File: config.mk
export PLATFORM = asap7
export DESIGN_NAME = zbt_frame_reader_flat
export DESIGN_NICKNAME = d
export VERILOG_FILES = /design/src/rtl/zbt_frame_reader_pkg.sv /design/src/rtl/zbt_frame_reader_if.sv /design/src/rtl/zbt_frame_reader_addr_calc.sv /design/src/rtl/zbt_frame_reader.sv /design/src/flat_wrapper.sv
export SDC_FILE = /design/constraint.sdc
export NUM_CORES = 1
export LEC_CHECK = 0
export BUFFER_PORTS_ARGS = -buffer_cell BUFx2_ASAP7_75t_R
export CORE_UTILIZATION = 45
export CORNER = TC
export CTS_CLUSTER_SIZE = 30
export DETAILED_ROUTE_END_ITERATION = 12
export PLACE_DENSITY_LB_ADDON = 0.12
export SLEW_MARGIN = 20
export SYNTH_ARGS = -nofsm -noshare
export SYNTH_HDL_FRONTEND = slang
export SYNTH_SLANG_ARGS = --single-unit
File: constraint.sdc
# times in ps, capacitances in fF
create_clock -name i_clock -period 270 [get_ports i_clock]
set_clock_uncertainty 15 [all_clocks]
set_input_delay 40.5 -clock i_clock [delete_from_list [all_inputs] [get_ports i_clock]]
set_output_delay 40.5 -clock i_clock [all_outputs]
set_load 1 [all_outputs]
File: src/rtl/zbt_frame_reader_pkg.sv
// Shared widths, raster defaults, swap-FSM state type and the frame-buffer address map.
package zbt_frame_reader_pkg;
  localparam int LOG_ADDR     = 19;
  localparam int LOG_MEM      = 36;
  localparam int PIX_W        = 18;
  localparam int DEF_H_ACTIVE = 640;
  localparam int DEF_V_ACTIVE = 480;

  typedef enum logic {
    SW_IDLE,
    SW_PENDING
  } swap_state_e;

  // Each buffer starts 128K words apart; inside a buffer the address is {y, x}.
  function automatic logic [LOG_ADDR-1:0] calc_addr(input logic [9:0] x,
                                                    input logic [8:0] y,
                                                    input logic [1:0] loc);
    return {y, x} + {loc, 17'd0};
  endfunction
endpackage

File: src/rtl/zbt_frame_reader_if.sv
// Raster, swap handshake and ZBT bus signals between the display parent and the frame reader.
interface zbt_frame_reader_if;
  import zbt_frame_reader_pkg::*;

  logic [10:0]         hcount;
  logic [9:0]          vcount;
  logic                swap_req;
  logic [1:0]          swap_loc;
  logic [LOG_MEM-1:0]  mem_read_data;
  logic [LOG_ADDR-1:0] mem_addr;
  logic                mem_wr;
  logic [PIX_W-1:0]    pixel;
  logic                pixel_valid;
  logic [1:0]          display_loc;
  logic                swap_ack;

  modport master (
    output hcount, vcount, swap_req, swap_loc, mem_read_data,
    input  mem_addr, mem_wr, pixel, pixel_valid, display_loc, swap_ack
  );

  modport slave (
    input  hcount, vcount, swap_req, swap_loc, mem_read_data,
    output mem_addr, mem_wr, pixel, pixel_valid, display_loc, swap_ack
  );
endinterface

File: src/rtl/zbt_frame_reader_addr_calc.sv
// address_calculator: maps a raster (x, y) in buffer loc to its ZBT word address.
module zbt_frame_reader_addr_calc
  import zbt_frame_reader_pkg::*;
(
  input  logic [9:0]          i_x,
  input  logic [8:0]          i_y,
  input  logic [1:0]          i_loc,
  output logic [LOG_ADDR-1:0] o_addr
);
  assign o_addr = calc_addr(i_x, i_y, i_loc);
endmodule

File: src/rtl/zbt_frame_reader.sv
// Raster-driven ZBT reader with fixed MEM_LATENCY+2 pixel latency and tear-free buffer swap.
// state      | meaning
// SW_IDLE    | no swap outstanding, display_loc stable
// SW_PENDING | next_loc holds a completed buffer, applied at the next vblank start
module zbt_frame_reader
  import zbt_frame_reader_pkg::*;
#(
  parameter int H_ACTIVE    = DEF_H_ACTIVE,
  parameter int V_ACTIVE    = DEF_V_ACTIVE,
  parameter int MEM_LATENCY = 2
) (
  input logic               i_clock,
  input logic               i_reset,
  zbt_frame_reader_if.slave bus
);
  localparam int          DEPTH = MEM_LATENCY + 2;
  localparam logic [10:0] H_LIM = 11'(H_ACTIVE);
  localparam logic [9:0]  V_LIM = 10'(V_ACTIVE);

  logic                w_active;
  logic                w_vblank_start;
  logic [LOG_ADDR-1:0] w_addr;
  logic                w_unused;
  logic [LOG_ADDR-1:0] r_mem_addr;
  logic [DEPTH-1:0]    r_act_d;
  logic [PIX_W-1:0]    r_pixel;
  swap_state_e         r_state;
  swap_state_e         w_state_nxt;
  logic [1:0]          r_next_loc;
  logic [1:0]          w_next_loc_nxt;
  logic [1:0]          r_display_loc;
  logic [1:0]          w_display_loc_nxt;
  logic                r_swap_ack;
  logic                w_swap_ack_nxt;

  assign w_active       = (bus.hcount < H_LIM) && (bus.vcount < V_LIM);
  assign w_vblank_start = (bus.hcount == 11'd0) && (bus.vcount == V_LIM);
  assign w_unused       = ^bus.mem_read_data[LOG_MEM-PIX_W-1:0];

  zbt_frame_reader_addr_calc u_addr_calc (
    .i_x    (bus.hcount[9:0]),
    .i_y    (bus.vcount[8:0]),
    .i_loc  (r_display_loc),
    .o_addr (w_addr)
  );

  // act_d[MEM_LATENCY] lines up with the returning read; its next stage is pixel_valid.
  always_ff @(posedge i_clock) begin
    if (!i_reset) begin
      r_mem_addr <= '0;
      r_act_d    <= '0;
      r_pixel    <= '0;
    end else begin
      r_mem_addr <= w_active ? w_addr : '0;
      r_act_d    <= {r_act_d[DEPTH-2:0], w_active};
      r_pixel    <= r_act_d[MEM_LATENCY] ? bus.mem_read_data[LOG_MEM-1:LOG_MEM-PIX_W] : '0;
    end
  end

  always_ff @(posedge i_clock) begin
    if (!i_reset) begin
      r_state       <= SW_IDLE;
      r_next_loc    <= 2'd0;
      r_display_loc <= 2'd0;
      r_swap_ack    <= 1'b0;
    end else begin
      r_state       <= w_state_nxt;
      r_next_loc    <= w_next_loc_nxt;
      r_display_loc <= w_display_loc_nxt;
      r_swap_ack    <= w_swap_ack_nxt;
    end
  end

  always_comb begin
    w_state_nxt       = r_state;
    w_next_loc_nxt    = r_next_loc;
    w_display_loc_nxt = r_display_loc;
    w_swap_ack_nxt    = 1'b0;
    case (r_state)
      SW_IDLE: begin
        if (bus.swap_req) begin
          w_next_loc_nxt = bus.swap_loc;
          w_state_nxt    = SW_PENDING;
        end
      end
      SW_PENDING: begin
        if (w_vblank_start) begin
          w_display_loc_nxt = r_next_loc;
          w_swap_ack_nxt    = 1'b1;
          w_state_nxt       = SW_IDLE;
        end
        // A request on the swap cycle itself is queued for the following frame.
        if (bus.swap_req) begin
          w_next_loc_nxt = bus.swap_loc;
          w_state_nxt    = SW_PENDING;
        end
      end
      default: w_state_nxt = SW_IDLE;
    endcase
  end

  assign bus.mem_addr    = r_mem_addr;
  assign bus.mem_wr      = 1'b0;
  assign bus.pixel       = r_pixel;
  assign bus.pixel_valid = r_act_d[DEPTH-1];
  assign bus.display_loc = r_display_loc;
  assign bus.swap_ack    = r_swap_ack;
endmodule

File: src/flat_wrapper.sv
// flat-port wrapper written by rule: the top's interface ports become plain ports
module zbt_frame_reader_flat import zbt_frame_reader_pkg::*;
#(
  parameter int H_ACTIVE    = DEF_H_ACTIVE,
  parameter int V_ACTIVE    = DEF_V_ACTIVE,
  parameter int MEM_LATENCY = 2
)
  (i_clock, i_reset, bus_hcount, bus_vcount, bus_swap_req, bus_swap_loc, bus_mem_read_data, bus_mem_addr, bus_mem_wr, bus_pixel, bus_pixel_valid, bus_display_loc, bus_swap_ack);
  zbt_frame_reader_if bus_i ();
  input logic i_clock;
  input logic i_reset;
  input wire logic [$bits(bus_i.hcount)-1:0] bus_hcount;
  input wire logic [$bits(bus_i.vcount)-1:0] bus_vcount;
  input wire logic [$bits(bus_i.swap_req)-1:0] bus_swap_req;
  input wire logic [$bits(bus_i.swap_loc)-1:0] bus_swap_loc;
  input wire logic [$bits(bus_i.mem_read_data)-1:0] bus_mem_read_data;
  output wire logic [$bits(bus_i.mem_addr)-1:0] bus_mem_addr;
  output wire logic [$bits(bus_i.mem_wr)-1:0] bus_mem_wr;
  output wire logic [$bits(bus_i.pixel)-1:0] bus_pixel;
  output wire logic [$bits(bus_i.pixel_valid)-1:0] bus_pixel_valid;
  output wire logic [$bits(bus_i.display_loc)-1:0] bus_display_loc;
  output wire logic [$bits(bus_i.swap_ack)-1:0] bus_swap_ack;
  assign bus_i.hcount = bus_hcount;
  assign bus_i.vcount = bus_vcount;
  assign bus_i.swap_req = bus_swap_req;
  assign bus_i.swap_loc = bus_swap_loc;
  assign bus_i.mem_read_data = bus_mem_read_data;
  assign bus_mem_addr = bus_i.mem_addr;
  assign bus_mem_wr = bus_i.mem_wr;
  assign bus_pixel = bus_i.pixel;
  assign bus_pixel_valid = bus_i.pixel_valid;
  assign bus_display_loc = bus_i.display_loc;
  assign bus_swap_ack = bus_i.swap_ack;
  zbt_frame_reader #(.H_ACTIVE(H_ACTIVE), .V_ACTIVE(V_ACTIVE), .MEM_LATENCY(MEM_LATENCY)) u_core (.i_clock(i_clock), .i_reset(i_reset), .bus(bus_i));
endmodule
File: asap7_excerpts/config.mk
# Some lines of asap7/config.mk
# The design's config.mk overrides what is set with ?=.
export DONT_USE_CELLS          = *x1p*_ASAP7* *xp*_ASAP7*
export DONT_USE_CELLS          += SDF* ICG*
export MIN_ROUTING_LAYER       ?= M2
export MIN_CLK_ROUTING_LAYER   ?= M4
export MAX_ROUTING_LAYER       ?= M7
File: asap7_excerpts/tech.lef
# Some lines of asap7/lef/asap7_tech_1x_201209.lef
LAYER M1
  TYPE ROUTING ;
  DIRECTION VERTICAL ;
  PITCH 0.036 ;
  WIDTH 0.018 ;
END M1
LAYER M2
  TYPE ROUTING ;
  DIRECTION HORIZONTAL ;
  WIDTH 0.018 ;
  PITCH 0.045 0.036 ;
END M2
LAYER M3
  TYPE ROUTING ;
  DIRECTION VERTICAL ;
  PITCH 0.036 ;
  WIDTH 0.018 ;
END M3
LAYER M4
  TYPE ROUTING ;
  DIRECTION HORIZONTAL ;
  PITCH 0.048 ;
  WIDTH 0.024 ;
END M4
LAYER M5
  TYPE ROUTING ;
  DIRECTION VERTICAL ;
  PITCH 0.048 ;
  WIDTH 0.024 ;
END M5
LAYER M6
  TYPE ROUTING ;
  DIRECTION HORIZONTAL ;
  PITCH 0.064 ;
  WIDTH 0.032 ;
END M6
LAYER M7
  TYPE ROUTING ;
  DIRECTION VERTICAL ;
  PITCH 0.064 ;
  WIDTH 0.032 ;
  TYPE ROUTING ;
  DIRECTION VERTICAL ;
END M7
# Some lines of asap7/lef/asap7sc7p5t_28_R_1x_220121a.lef
SITE asap7sc7p5t
  CLASS CORE ;
  SIZE 0.054 BY 0.270 ;
END asap7sc7p5t
File: asap7_excerpts/setRC.tcl
# Some lines of asap7/setRC.tcl
# kohm/um and fF/um, for estimates until the routed wires are extracted.
set_layer_rc -layer M2 -resistance 4.62311E-02 -capacitance 1.84542E-01
set_layer_rc -layer M3 -resistance 3.63251E-02 -capacitance 1.53955E-01
set_layer_rc -layer M4 -resistance 2.03083E-02 -capacitance 1.89434E-01
set_layer_rc -layer M5 -resistance 1.93005E-02 -capacitance 1.71593E-01
set_layer_rc -layer M6 -resistance 1.18619E-02 -capacitance 1.76146E-01
set_layer_rc -layer M7 -resistance 1.25311E-02 -capacitance 1.47030E-01
set_wire_rc -signal -resistance 3.23151E-02 -capacitance 1.73323E-01
set_wire_rc -clock -resistance 5.13971E-02 -capacitance 1.44549E-01
File: asap7_excerpts/cells.lib
/* Excerpt of the cell library that the flow read, with its values unchanged. It holds, for a
   selection of cell families, the type with the most total area after synthesis of the first run.
   It also covers part of the worst setup path after layout of the first run. Delay tables are given
   for some arcs of that path. Further tables are examples, with their first few index points only.
   All files have the units and conditions of the first. Other cells, attributes and tables are
   omitted. */
/* asap7/lib/NLDM/asap7sc7p5t_INVBUF_RVT_TT_nldm_220122.lib.gz */
library (asap7sc7p5t_INVBUF_RVT_TT_nldm_211120) {
  delay_model : table_lookup;
  capacitive_load_unit (1,ff);
  leakage_power_unit : "1pW";
  time_unit : "1ps";
  voltage_unit : "1V";
  nom_temperature : 25;
  nom_voltage : 0.7;
  operating_conditions (PVT_0P7V_25C) {
    process : 1;
    temperature : 25;
    voltage : 0.7;
  }
  lu_table_template (delay_template_7x7_x1) {
    variable_1 : input_net_transition;
    variable_2 : total_output_net_capacitance;
  }
  cell (BUFx2_ASAP7_75t_R) {
    area : 0.0729;
    pin (Y) {
      direction : output;
      function : "A";
      timing () {
        related_pin : "A";
        timing_sense : positive_unate;
        timing_type : combinational;
        cell_rise (delay_template_7x7_x1) {
          index_1 ("5, 10, 20, 40, 80, 160, 320");
          index_2 ("1.44, 2.88, 5.76, 11.52, 23.04, 46.08, 92.16");
          values ( \
            "17.1391, 20.4947, 26.5415, 38.1179, 60.9729, 106.576, 197.685", \
            "18.9382, 22.2233, 28.3809, 39.8884, 62.7182, 108.327, 199.436", \
            "22.2077, 25.515, 31.5351, 43.0399, 65.9169, 111.526, 202.637", \
            "27.6291, 31.04, 37.1229, 48.6769, 71.4952, 117.088, 208.215", \
            "34.9755, 38.488, 44.615, 56.2311, 79.1033, 124.755, 215.846", \
            "44.65, 48.4698, 54.6971, 66.3408, 89.2373, 135.164, 226.117", \
            "56.8816, 61.3067, 67.9985, 79.7046, 102.412, 148.057, 239.265" \
          );
        }
      }
    }
    pin (A) {
      direction : input;
      capacitance : 0.534279;
    }
  }
  cell (INVx1_ASAP7_75t_R) {
    area : 0.04374;
    leakage_power () {
      value : 51.1588;
    }
    pin (Y) {
      direction : output;
      function : "!A";
      timing () {
        related_pin : "A";
        timing_sense : negative_unate;
        timing_type : combinational;
        cell_rise (delay_template_7x7_x1) {
          index_1 ("5, 10, 20, 40, 80, 160, 320");
          index_2 ("0.72, 1.44, 2.88, 5.76, 11.52, 23.04, 46.08");
          values ( \
            "6.90715, 9.84125, 15.5755, 26.9756, 49.6911, 95.0852, 185.841", \
            "8.69936, 11.6159, 17.3129, 28.738, 51.4415, 96.774, 187.526", \
            "11.5932, 15.2686, 21.1646, 32.4575, 55.0418, 100.506, 191.151", \
            "15.6899, 20.6986, 28.2361, 39.9619, 62.513, 107.798, 198.791", \
            "21.0838, 28.1233, 38.7407, 54.3196, 77.9532, 123.03, 213.516", \
            "28.5652, 38.3047, 53.061, 74.7708, 106.1, 154.007, 243.749", \
            "38.8422, 52.0426, 72.259, 102.852, 146.785, 210.057, 305.864" \
          );
        }
      }
    }
    pin (A) {
      direction : input;
      capacitance : 0.619928;
    }
  }
}
/* asap7/lib/NLDM/asap7sc7p5t_SEQ_RVT_TT_nldm_220123.lib */
library (asap7sc7p5t_SEQ_RVT_TT_nldm_220123) {
  lu_table_template (delay_template_7x7) {
    variable_1 : input_net_transition;
    variable_2 : total_output_net_capacitance;
  }
  power_lut_template (passive_power_template_7x1) {
    variable_1 : input_transition_time;
  }
  cell (DFFHQNx1_ASAP7_75t_R) {
    area : 0.2916;
    leakage_power () {
      value : 229.737;
    }
    pin (QN) {
      direction : output;
      function : "IQN";
      timing () {
        related_pin : "CLK";
        timing_sense : non_unate;
        timing_type : rising_edge;
        cell_fall (delay_template_7x7) {
          index_1 ("5, 10, 20, 40, 80, 160, 320");
          index_2 ("0.72, 1.44, 2.88, 5.76, 11.52, 23.04, 46.08");
          values ( \
            "45.3965, 50.6291, 58.9449, 71.3712, 92.0028, 130.155, 205.035", \
            "47.1353, 52.3665, 60.6831, 73.1098, 93.7363, 131.906, 206.78", \
            "50.4067, 55.6394, 63.9543, 76.3841, 97.0178, 135.181, 210.049", \
            "56.0443, 61.2689, 69.5821, 82.014, 102.663, 140.816, 215.688", \
            "63.7522, 69.0054, 77.3232, 89.7627, 110.403, 148.556, 223.446", \
            "74.2208, 79.4393, 87.7537, 100.194, 120.85, 159.017, 233.905", \
            "88.24, 93.4425, 101.744, 114.199, 134.848, 173.039, 247.907" \
          );
        }
      }
    }
    pin (CLK) {
      direction : input;
      capacitance : 0.474736;
      internal_power () {
        when : "(!D * !QN)";
        fall_power (passive_power_template_7x1) {
          index_1 ("5, 10");
          values ( \
            "0.573837, 0.570405" \
          );
        }
      }
    }
    pin (D) {
      direction : input;
      capacitance : 0.558822;
    }
    ff (IQN,IQNN) {
      clocked_on : "CLK";
      next_state : "!D";
    }
  }
}
/* asap7/lib/NLDM/asap7sc7p5t_SIMPLE_RVT_TT_nldm_211120.lib.gz */
library (asap7sc7p5t_SIMPLE_RVT_TT_nldm_211120) {
  cell (AND2x2_ASAP7_75t_R) {
    area : 0.08748;
    leakage_power () {
      value : 149.786;
    }
    pin (Y) {
      direction : output;
      function : "(A * B)";
    }
    pin (A) {
      direction : input;
      capacitance : 0.483326;
    }
    pin (B) {
      direction : input;
      capacitance : 0.526322;
    }
  }
  cell (OR4x1_ASAP7_75t_R) {
    area : 0.10206;
    leakage_power () {
      value : 88.8269;
    }
    pin (Y) {
      direction : output;
      function : "(A) + (B) + (C) + (D)";
    }
    pin (A) {
      direction : input;
      capacitance : 0.596175;
    }
    pin (B) {
      direction : input;
      capacitance : 0.551855;
    }
    pin (C) {
      direction : input;
      capacitance : 0.547777;
    }
    pin (D) {
      direction : input;
      capacitance : 0.567232;
    }
  }
}
## Use of the excerpt's cells after synthesis of the first run

Cells by type:

| library cell | number | total area (µm²) |
|---|---|---|
| DFFHQNx1 | 47 | 13.705 |
| INVx1 | 47 | 2.056 |
| AND2x2 | 23 | 2.012 |
| OR4x1 | 5 | 0.510 |
| BUFx2 | 6 | 0.437 |
| types not in the excerpt (13) | 41 | 4.155 |
| total | 169 | 22.876 |

## Slew, load and delay along the final worst setup path of the first run

Loads are pin plus wire capacitance. Wire resistance can move a delay away from a plain table lookup.

- Path kind: reg-to-output
- Launch clock arrival: 54.7 ps

Arc by arc:

| library cell | pins | edge in and out | wire delay to the input (ps) | input slew (ps) | load (fF) | cell delay (ps) |
|---|---|---|---|---|---|---|
| DFFHQNx1 | CLK to QN | rise to fall | 0.0 | 40.9 | 2.96 | 70.0 |
| INVx1 | A to Y | fall to rise | 0.2 | 35.8 | 1.15 | 17.6 |
| BUFx2 | A to Y | rise to rise | 0.1 | 19.7 | 1.33 | 21.8 |

- Data arrival time: 164.7 ps
- Data required time: 214.5 ps
- Path slack: 49.8 ps

==> results.sh, run 1 <==
export IMPL_status="finished clean"
export IMPL_wp_buf_inv=2
export IMPL_area_added_between_synthesis_and_finish_pct=59.5
export IMPL_final_common_cell="BUFx2_ASAP7_75t_R"
export IMPL_yosys_register_bits=47
export IMPL_clock_root_buffer="BUFx2_ASAP7_75t_R"
export IMPL_wl_m3_um=215
export IMPL_placement_rows=26
export IMPL_crit_path_cell_trace="INVx1, BUFx2"
export IMPL_synth_fp_nets=231
export IMPL_dieHeight_um=9.13
export IMPL_fin_total_pwr_mw=0.364
export IMPL_setup_worst_path_start_class="register"
export IMPL_worstHoldPathCells=3
export IMPL_synthesis_area_um2=22.9
export IMPL_whs_endpoint="u_core.bus.mem_addr[7]"
export IMPL_cellLeakagePower_nw=33.5
export IMPL_critical_path_max_stage_delay_ps=70
export IMPL_ys_warn_count=1
export IMPL_post_drt_via_cell_ratio=4.90
export IMPL_num_nets_final=393
export IMPL_most_common_layout_cells="BUFx2_ASAP7_75t_R, INVx1_ASAP7_75t_R, DFFHQNx1_ASAP7_75t_R"
export IMPL_ctsLongestPathBuffers=2
export IMPL_core_area_um2=49.7
export IMPL_detail_route_wl_per_cell_um=1.26
export IMPL_grt_setup_unrepaired="false"
export IMPL_first_global_vias=1926
export IMPL_clock_fmax_ghz=4.54
export IMPL_m4_wirelength_um=38
export IMPL_timing_critical_path_arrival_ps=165
export IMPL_post_synth_num_cell_types=18
export IMPL_cts_buffers=5
export IMPL_cts_setup_buffers=0
export IMPL_min_path_type="primary input to register"
export IMPL_tritoncts_num_sinks=47
export IMPL_worst_path_max_fanout=3
export IMPL_layout_min_cycle_time_ps=220
export IMPL_post_route_period_util_pct=81.5
export IMPL_num_io_pins=104
export IMPL_critical_path_required_ps=215
export IMPL_m2_length_um=176
export IMPL_worstMarginPinSlew_ps=128
export IMPL_tritoncts="done"
export IMPL_dieArea_um2=83.3
export IMPL_finalSetupViolations=0
export IMPL_multi_input_logic_area_um2=6.63
export IMPL_cts_hold_buffers=69
export IMPL_fin_tns_setup_ps=0
export IMPL_final_weighted_congestion_in_routability_driven_placement=0.497
export IMPL_detail_route_first_pass_iterations=2
export IMPL_initialDrtViolationCount=21
export IMPL_cp_top_family="flip-flops"
export IMPL_worst_r2r_path_depth=2
export IMPL_post_route_util_pct=73.5
export IMPL_syn_area_per_cell_um2=0.135
export IMPL_placement_io_buffers=84
export IMPL_clkLatencyLatePin_ps=56
export IMPL_grt_overflow_total=0
export IMPL_endpoint_kind="primary output"
export IMPL_powerDensity_mw_per_mm2=9970
export IMPL_grt_total_usage_pct=7.35
export IMPL_die_width_um=9.13
export IMPL_post_route_cells_drive_above_1_share_pct=59.9
export IMPL_hold_viol=0
export IMPL_drtAntennaViolNets=0
export IMPL_critPathKind="register to primary output"
export IMPL_top_signal_layer_used="M5"
export IMPL_floorplan_initialDensity_pct=46.1
export IMPL_timing_final_max_slew_violations=0
export IMPL_fillerInstances=266
export IMPL_yosysSeqAreaShare_pct=59.9
export IMPL_slew_limit_headroom_pct=60.0
export IMPL_num_vias=1880
export IMPL_cts_resized_gates=0
export IMPL_timing_critical_path_slowest_stage_cell="DFFHQNx1_ASAP7_75t_R"
export IMPL_origin_of_the_worst_min_delay_path="bus_hcount[7]"
export IMPL_worstReg2RegStart="u_core.r_act_d[2]"
export IMPL_dpl_hpwl_um=329
export IMPL_seqCellArea_um2=13.7
export IMPL_setup_reg_to_reg_worst_slack_ps=80
export IMPL_grt_pass1_wl_um=792
export IMPL_path_clk_slew_ps=41
export IMPL_r2r_end="u_core.bus.pixel[14]"
export IMPL_antenna_cells_inserted=0
export IMPL_max_cap_viol_count=0
export IMPL_grt_max_degree=20
export IMPL_routed_wl_um=485
export IMPL_syn_instance_count=169
export IMPL_irDropWorstVdd_mv=2.87
export IMPL_cts_htree_levels=2
export IMPL_drcViolationCount=0
worst register-to-register path: cells and delay by family (launching register included):
kind | cells | stage delay, ps
buf+inv | 1 | 62
flops | 1 | 56
simple gates | 1 | 45
worst max-delay path by stage:
stage,start,end,depth (start not counted)
finish,u_core.bus.display_loc[0],bus_display_loc[0],2
global placement,bus_vcount[3],u_core.bus.display_loc[0],5
detailed placement,bus_vcount[3],u_core.bus.display_loc[0],5
CTS,u_core.bus.display_loc[0],bus_display_loc[0],2
floorplan,bus_vcount[3],u_core.bus.display_loc[0],4
global route,u_core.bus.display_loc[0],bus_display_loc[0],2
report_power, final:
part	internal (mW)	switching, mW
Sequential	0.208	0.00123
Clock	0.0427	0.0659
Combinational	0.0296	0.0164
cells by family after synthesis:
| logic type | after synthesis | synth area share [%] |
|---|---|---|
| and+or+nand+nor | 58 | 22.7 |
| AOI/OAI and AO/OA | 7 | 4.21 |
| other | 1 | 0.191 |
| buffers and inverters | 53 | 10.9 |
| xor gates and xnor gates | 3 | 2.10 |
| DFF | 47 | 59.9 |
stage by stage:
step | cells | cell area, µm² | hold slack [ps] | setup WS [ps]
final | 384 | 36.5 | 5.45 | 49.8
after CTS | 379 | 36.1 | 0.0329 | 47.1
after detailed placement | 302 | 30.3 | 34.5 | 21.2
after floorplan | 169 | 22.9 | 28.8 | 45.4
after global routing | 384 | 36.5 | 1.31 | 39.9
after global placement | 302 | 30.3 | 34.2 | 21.7
metal layers:
layer	vias to the layer above	global-route usage [%]
M7	-	0
M6	0	0
M5	0	5.46
M4	56	3.50
M3	107	14.0
M2	894	13.4
M1	823	-
synth_stat cells:
| library cell | number | share of area [%] |
|---|---|---|
| INVx1_ASAP7_75t_R | 47 | 9.0 |
| AOI221x1_ASAP7_75t_R | 2 | 1.8 |
| AND2x2_ASAP7_75t_R | 23 | 8.8 |
| NAND2x1_ASAP7_75t_R | 3 | 1.1 |
| XOR2x2_ASAP7_75t_R | 1 | 0.70 |
| OA21x2_ASAP7_75t_R | 2 | 0.89 |
| AND3x1_ASAP7_75t_R | 18 | 6.9 |
| TIELOx1_ASAP7_75t_R | 1 | 0.19 |
| XNOR2x2_ASAP7_75t_R | 2 | 1.4 |
| OA211x2_ASAP7_75t_R | 2 | 1.0 |
| BUFx2_ASAP7_75t_R | 6 | 1.9 |
| OR4x1_ASAP7_75t_R | 5 | 2.2 |
| OR5x1_ASAP7_75t_R | 1 | 0.51 |
| DFFHQNx1_ASAP7_75t_R | 47 | 60 |
| AND4x1_ASAP7_75t_R | 1 | 0.45 |
| OR3x1_ASAP7_75t_R | 2 | 0.76 |
| OAI21x1_ASAP7_75t_R | 1 | 0.51 |
| NOR2x1_ASAP7_75t_R | 5 | 1.9 |
final cells by class:
| type | count | share of cell area, % |
|---|---|---|
| Tap cell | 52 | 4.16 |
| Multi-Input combinational cell | 68 | 18.2 |
| Tie cell | 1 | 0.120 |
| Clock buffer | 7 | 1.88 |
| Inverter | 47 | 5.63 |
| Sequential cell | 47 | 37.6 |
| Timing Repair Buffer | 161 | 32.3 |
| Clock inverter | 1 | 0.200 |
state kept, by name, indices dropped and copies added (netlist names):
name and count:
u_core.r_next_loc 2, u_core.bus.display_loc 2, u_core.bus.mem_addr 19, u_core.bus.pixel 18, u_core.bus.swap_ack 1, u_core.r_state 1, u_core.r_act_d 4
(Power assumes the default switching activity.)
==> run 2, diff against run 1 <==
--- a/config.mk
+++ b/config.mk
@@ -5,8 +5,9 @@
 export SDC_FILE = /design/constraint.sdc
 export NUM_CORES = 1
 export LEC_CHECK = 0
+export ABC_AREA = 1
 export BUFFER_PORTS_ARGS = -buffer_cell BUFx2_ASAP7_75t_R
-export CORE_UTILIZATION = 45
+export CORE_UTILIZATION = 41
 export CORNER = TC
 export CTS_CLUSTER_SIZE = 30
 export DETAILED_ROUTE_END_ITERATION = 12
==> constraint.sdc (replaced) <==
# times in ps, capacitances in fF
create_clock -name i_clock -period 180 [get_ports i_clock]
set_clock_uncertainty 15 [all_clocks]
set_input_delay 27 -clock i_clock [delete_from_list [all_inputs] [get_ports i_clock]]
set_output_delay 27 -clock i_clock [all_outputs]
set_load 1 [all_outputs]
==> results.sh, run 2 <==
export IMPL_post_route_cells_drive_above_1_share_pct=61.7
export IMPL_yosys_cell_count_top_type="INVx1_ASAP7_75t_R"
export IMPL_drcViolationCount=0
export IMPL_detail_route_wl_per_cell_um=1.25
export IMPL_ys_top_cells_by_count="INVx1_ASAP7_75t_R, DFFHQNx1_ASAP7_75t_R, AND2x2_ASAP7_75t_R, AND3x1_ASAP7_75t_R, NOR2x1_ASAP7_75t_R"
export IMPL_status="finished, violations left"
export IMPL_clock_root_buffer="BUFx2_ASAP7_75t_R"
export IMPL_setup_reg_to_reg_worst_slack_ps=-3
export IMPL_num_vias=2039
export IMPL_post_drt_via_cell_ratio=4.69
export IMPL_syn_area_per_cell_um2=0.131
export IMPL_first_global_vias=2166
export IMPL_timing_final_max_slew_violations=0
export IMPL_postLayoutCellArea_um2=41.3
export IMPL_placement_io_buffers=84
export IMPL_synth_fp_nets=247
export IMPL_switchingPower_mw=0.134
export IMPL_tritoncts="done"
export IMPL_most_common_layout_cells="BUFx2_ASAP7_75t_R, BUFx3_ASAP7_75t_R, INVx1_ASAP7_75t_R, DFFHQNx1_ASAP7_75t_R, AND3x1_ASAP7_75t_R"
export IMPL_slew_limit_headroom_pct=79.4
export IMPL_ys_warn_count=1
export IMPL_ctsLongestPathBuffers=2
export IMPL_synthesis_area_um2=24.3
export IMPL_powerDensity_mw_per_mm2=14200
export IMPL_worstMarginPinSlew_ps=66.0
export IMPL_dieHeight_um=9.70
export IMPL_irDropWorstVdd_mv=5.83
export IMPL_endpoint_kind="primary output"
export IMPL_drtAntennaViolNets=0
export IMPL_violations="setup timing"
export IMPL_cell_internal_pwr_mw=0.453
export IMPL_layout_min_cycle_time_ps=194
export IMPL_grt_total_usage_pct=7.53
export IMPL_final_weighted_congestion_in_routability_driven_placement=0.504
export IMPL_syn_instance_count=185
export IMPL_clkLatencyLatePin_ps=57
export IMPL_post_route_period_util_pct=108
export IMPL_synth_largest_type_area_fraction_pct=56.4
export IMPL_area_added_between_synthesis_and_finish_pct=70.2
export IMPL_setup_worst_path_start_class="register"
export IMPL_routed_wl_um=545
export IMPL_critical_path_required_ps=138
export IMPL_max_cap_viol_count=0
export IMPL_die_width_um=9.70
export IMPL_area_after_detailed_placement_um2=32.5
export IMPL_synth_flop_cell="DFFHQNx1_ASAP7_75t_R"
export IMPL_initialDrtViolationCount=7
export IMPL_final_common_cell="BUFx2_ASAP7_75t_R"
export IMPL_postSynth_asyncResetShare_pct=0
export IMPL_grt_max_degree=24
export IMPL_yosysSeqAreaShare_pct=56.4
export IMPL_synth_area_leaders="DFFHQNx1_ASAP7_75t_R, INVx1_ASAP7_75t_R, AND2x2_ASAP7_75t_R"
export IMPL_sequentialPowerShare_pct=53.4
export IMPL_comb_power_share_pct=14.3
export IMPL_yosys_register_bits=47
export IMPL_path_clk_slew_ps=47
export IMPL_critical_path_max_stage_delay_ps=65
export IMPL_num_io_pins=104
export IMPL_timing_critical_path_slowest_stage_cell="DFFHQNx1_ASAP7_75t_R"
export IMPL_placement_rows=28
export IMPL_floorplan_initialDensity_pct=41.9
export IMPL_dieArea_um2=94.0
export IMPL_grt_pass1_wl_um=922
export IMPL_hold_viol=0
export IMPL_post_synth_num_cell_types=18
export IMPL_detail_route_first_pass_iterations=3
export IMPL_critPathKind="register to primary output"
export IMPL_finalSetupViolations=42
export IMPL_sw_frac_of_total_pct=22.9
export IMPL_grt_setup_unrepaired="true"
export IMPL_dpl_hpwl_um=339
export IMPL_largest_register_ff_count=19
export IMPL_core_area_um2=58.0
export IMPL_cellLeakagePower_nw=41.2
export IMPL_clock_fmax_ghz=5.16
export IMPL_cts_buffers=5
export IMPL_timing_critical_path_arrival_ps=152
export IMPL_antenna_cells_inserted=0
export IMPL_grt_overflow_total=0
export IMPL_finalHoldWorstSlack_ps=3.06
export IMPL_setup_slack_ps=-13.6
export IMPL_crit_path_cell_trace="INVx2, BUFx3"
export IMPL_num_nets_final=440
export IMPL_worst_path_max_fanout=2
export IMPL_share_clk_of_total_power_pct=32.3
export IMPL_synth_area_leader="DFFHQNx1_ASAP7_75t_R"
export IMPL_min_path_type="primary input to register"
export IMPL_tritoncts_num_sinks=47
export IMPL_cts_htree_levels=2
## run 2: worst max-delay path: cells and delay by family, from the launching register on
kind                   cells  cell delay (ps)
flip-flops                 1               65
buffers and inverters      2               31
## run 2: path summary, 6_finish.rpt
kind | depth (start not counted) | end | startpoint
worst max-delay path | 2 | bus_display_loc[1] | u_core.bus.display_loc[1]
worst min-delay path | 3 | u_core.bus.pixel[1] | i_reset
worst max register to register | 4 | u_core.bus.mem_addr[18] | u_core.bus.display_loc[1]
worst min register to register | 1 | u_core.r_act_d[1] | u_core.r_act_d[0]
## run 2: logic make-up (layout without fill, tap and decap cells)
group	count (synthesis)	in the layout	synth area share [%]
simple gates	67	67	25.4
buf+inv	57	251	11.7
flops	47	47	56.4
compound gates	11	11	4.98
xor+xnor	2	2	1.32
other cells	1	1	0.180
## run 2: what timing repair did
action / CTS / global route
setup endpoints to repair: 41 / 42
resized for setup: 44 / 0
pin swaps: 1 / 0
hold buffers: 94 / 0
hold endpoints to repair: 39 / 0
setup buffers: 3 / 2
## run 2: power groups by stage
stage               sequential [mW]  clock [mW]  combinational, mW
floorplan                     0.328           0             0.0217
global placement              0.328           0             0.0475
detailed placement            0.328           0             0.0476
CTS                           0.314       0.194             0.0830
global route                  0.314       0.201             0.0879
finish                        0.314       0.190             0.0839
## run 2: final cells by class
| type | count | area [µm²] |
|---|---|---|
| fill | 283 | 16.6 |
| timing repair buffer | 192 | 14.9 |
| sequential | 47 | 13.7 |
| multi-input combinational | 80 | 7.86 |
| inverter | 51 | 2.29 |
| tap | 56 | 1.63 |
| clock buffer | 6 | 0.802 |
| clock inverter | 2 | 0.146 |
| tie | 1 | 0.0437 |
## run 2: per-stage QoR
stage / TNS (ps) / cells / util, % / setup slack, ps / power [mW]
final: -181 / 435 / 71.3 / -13.6 / 0.588
after global routing: -471 / 435 / 71.3 / -20.8 / 0.603
after CTS: -248 / 433 / 71.0 / -16.1 / 0.591
after detailed placement: -392 / 329 / 56.0 / -25.2 / 0.376
after global placement: -371 / 329 / 56.0 / -23.7 / 0.376
after floorplan: 0 / 185 / - / 0.209 / 0.350
## run 2: metal layers
metal  vias to the layer above  global-route usage, %  wire [µm]
M1                         917                      -          -
M2                         969                   13.3        189
M3                         105                   16.0        271
M4                          48                   3.37         41
M5                           0                   4.00         42
M6                           0                      0          0
M7                           -                      0          0
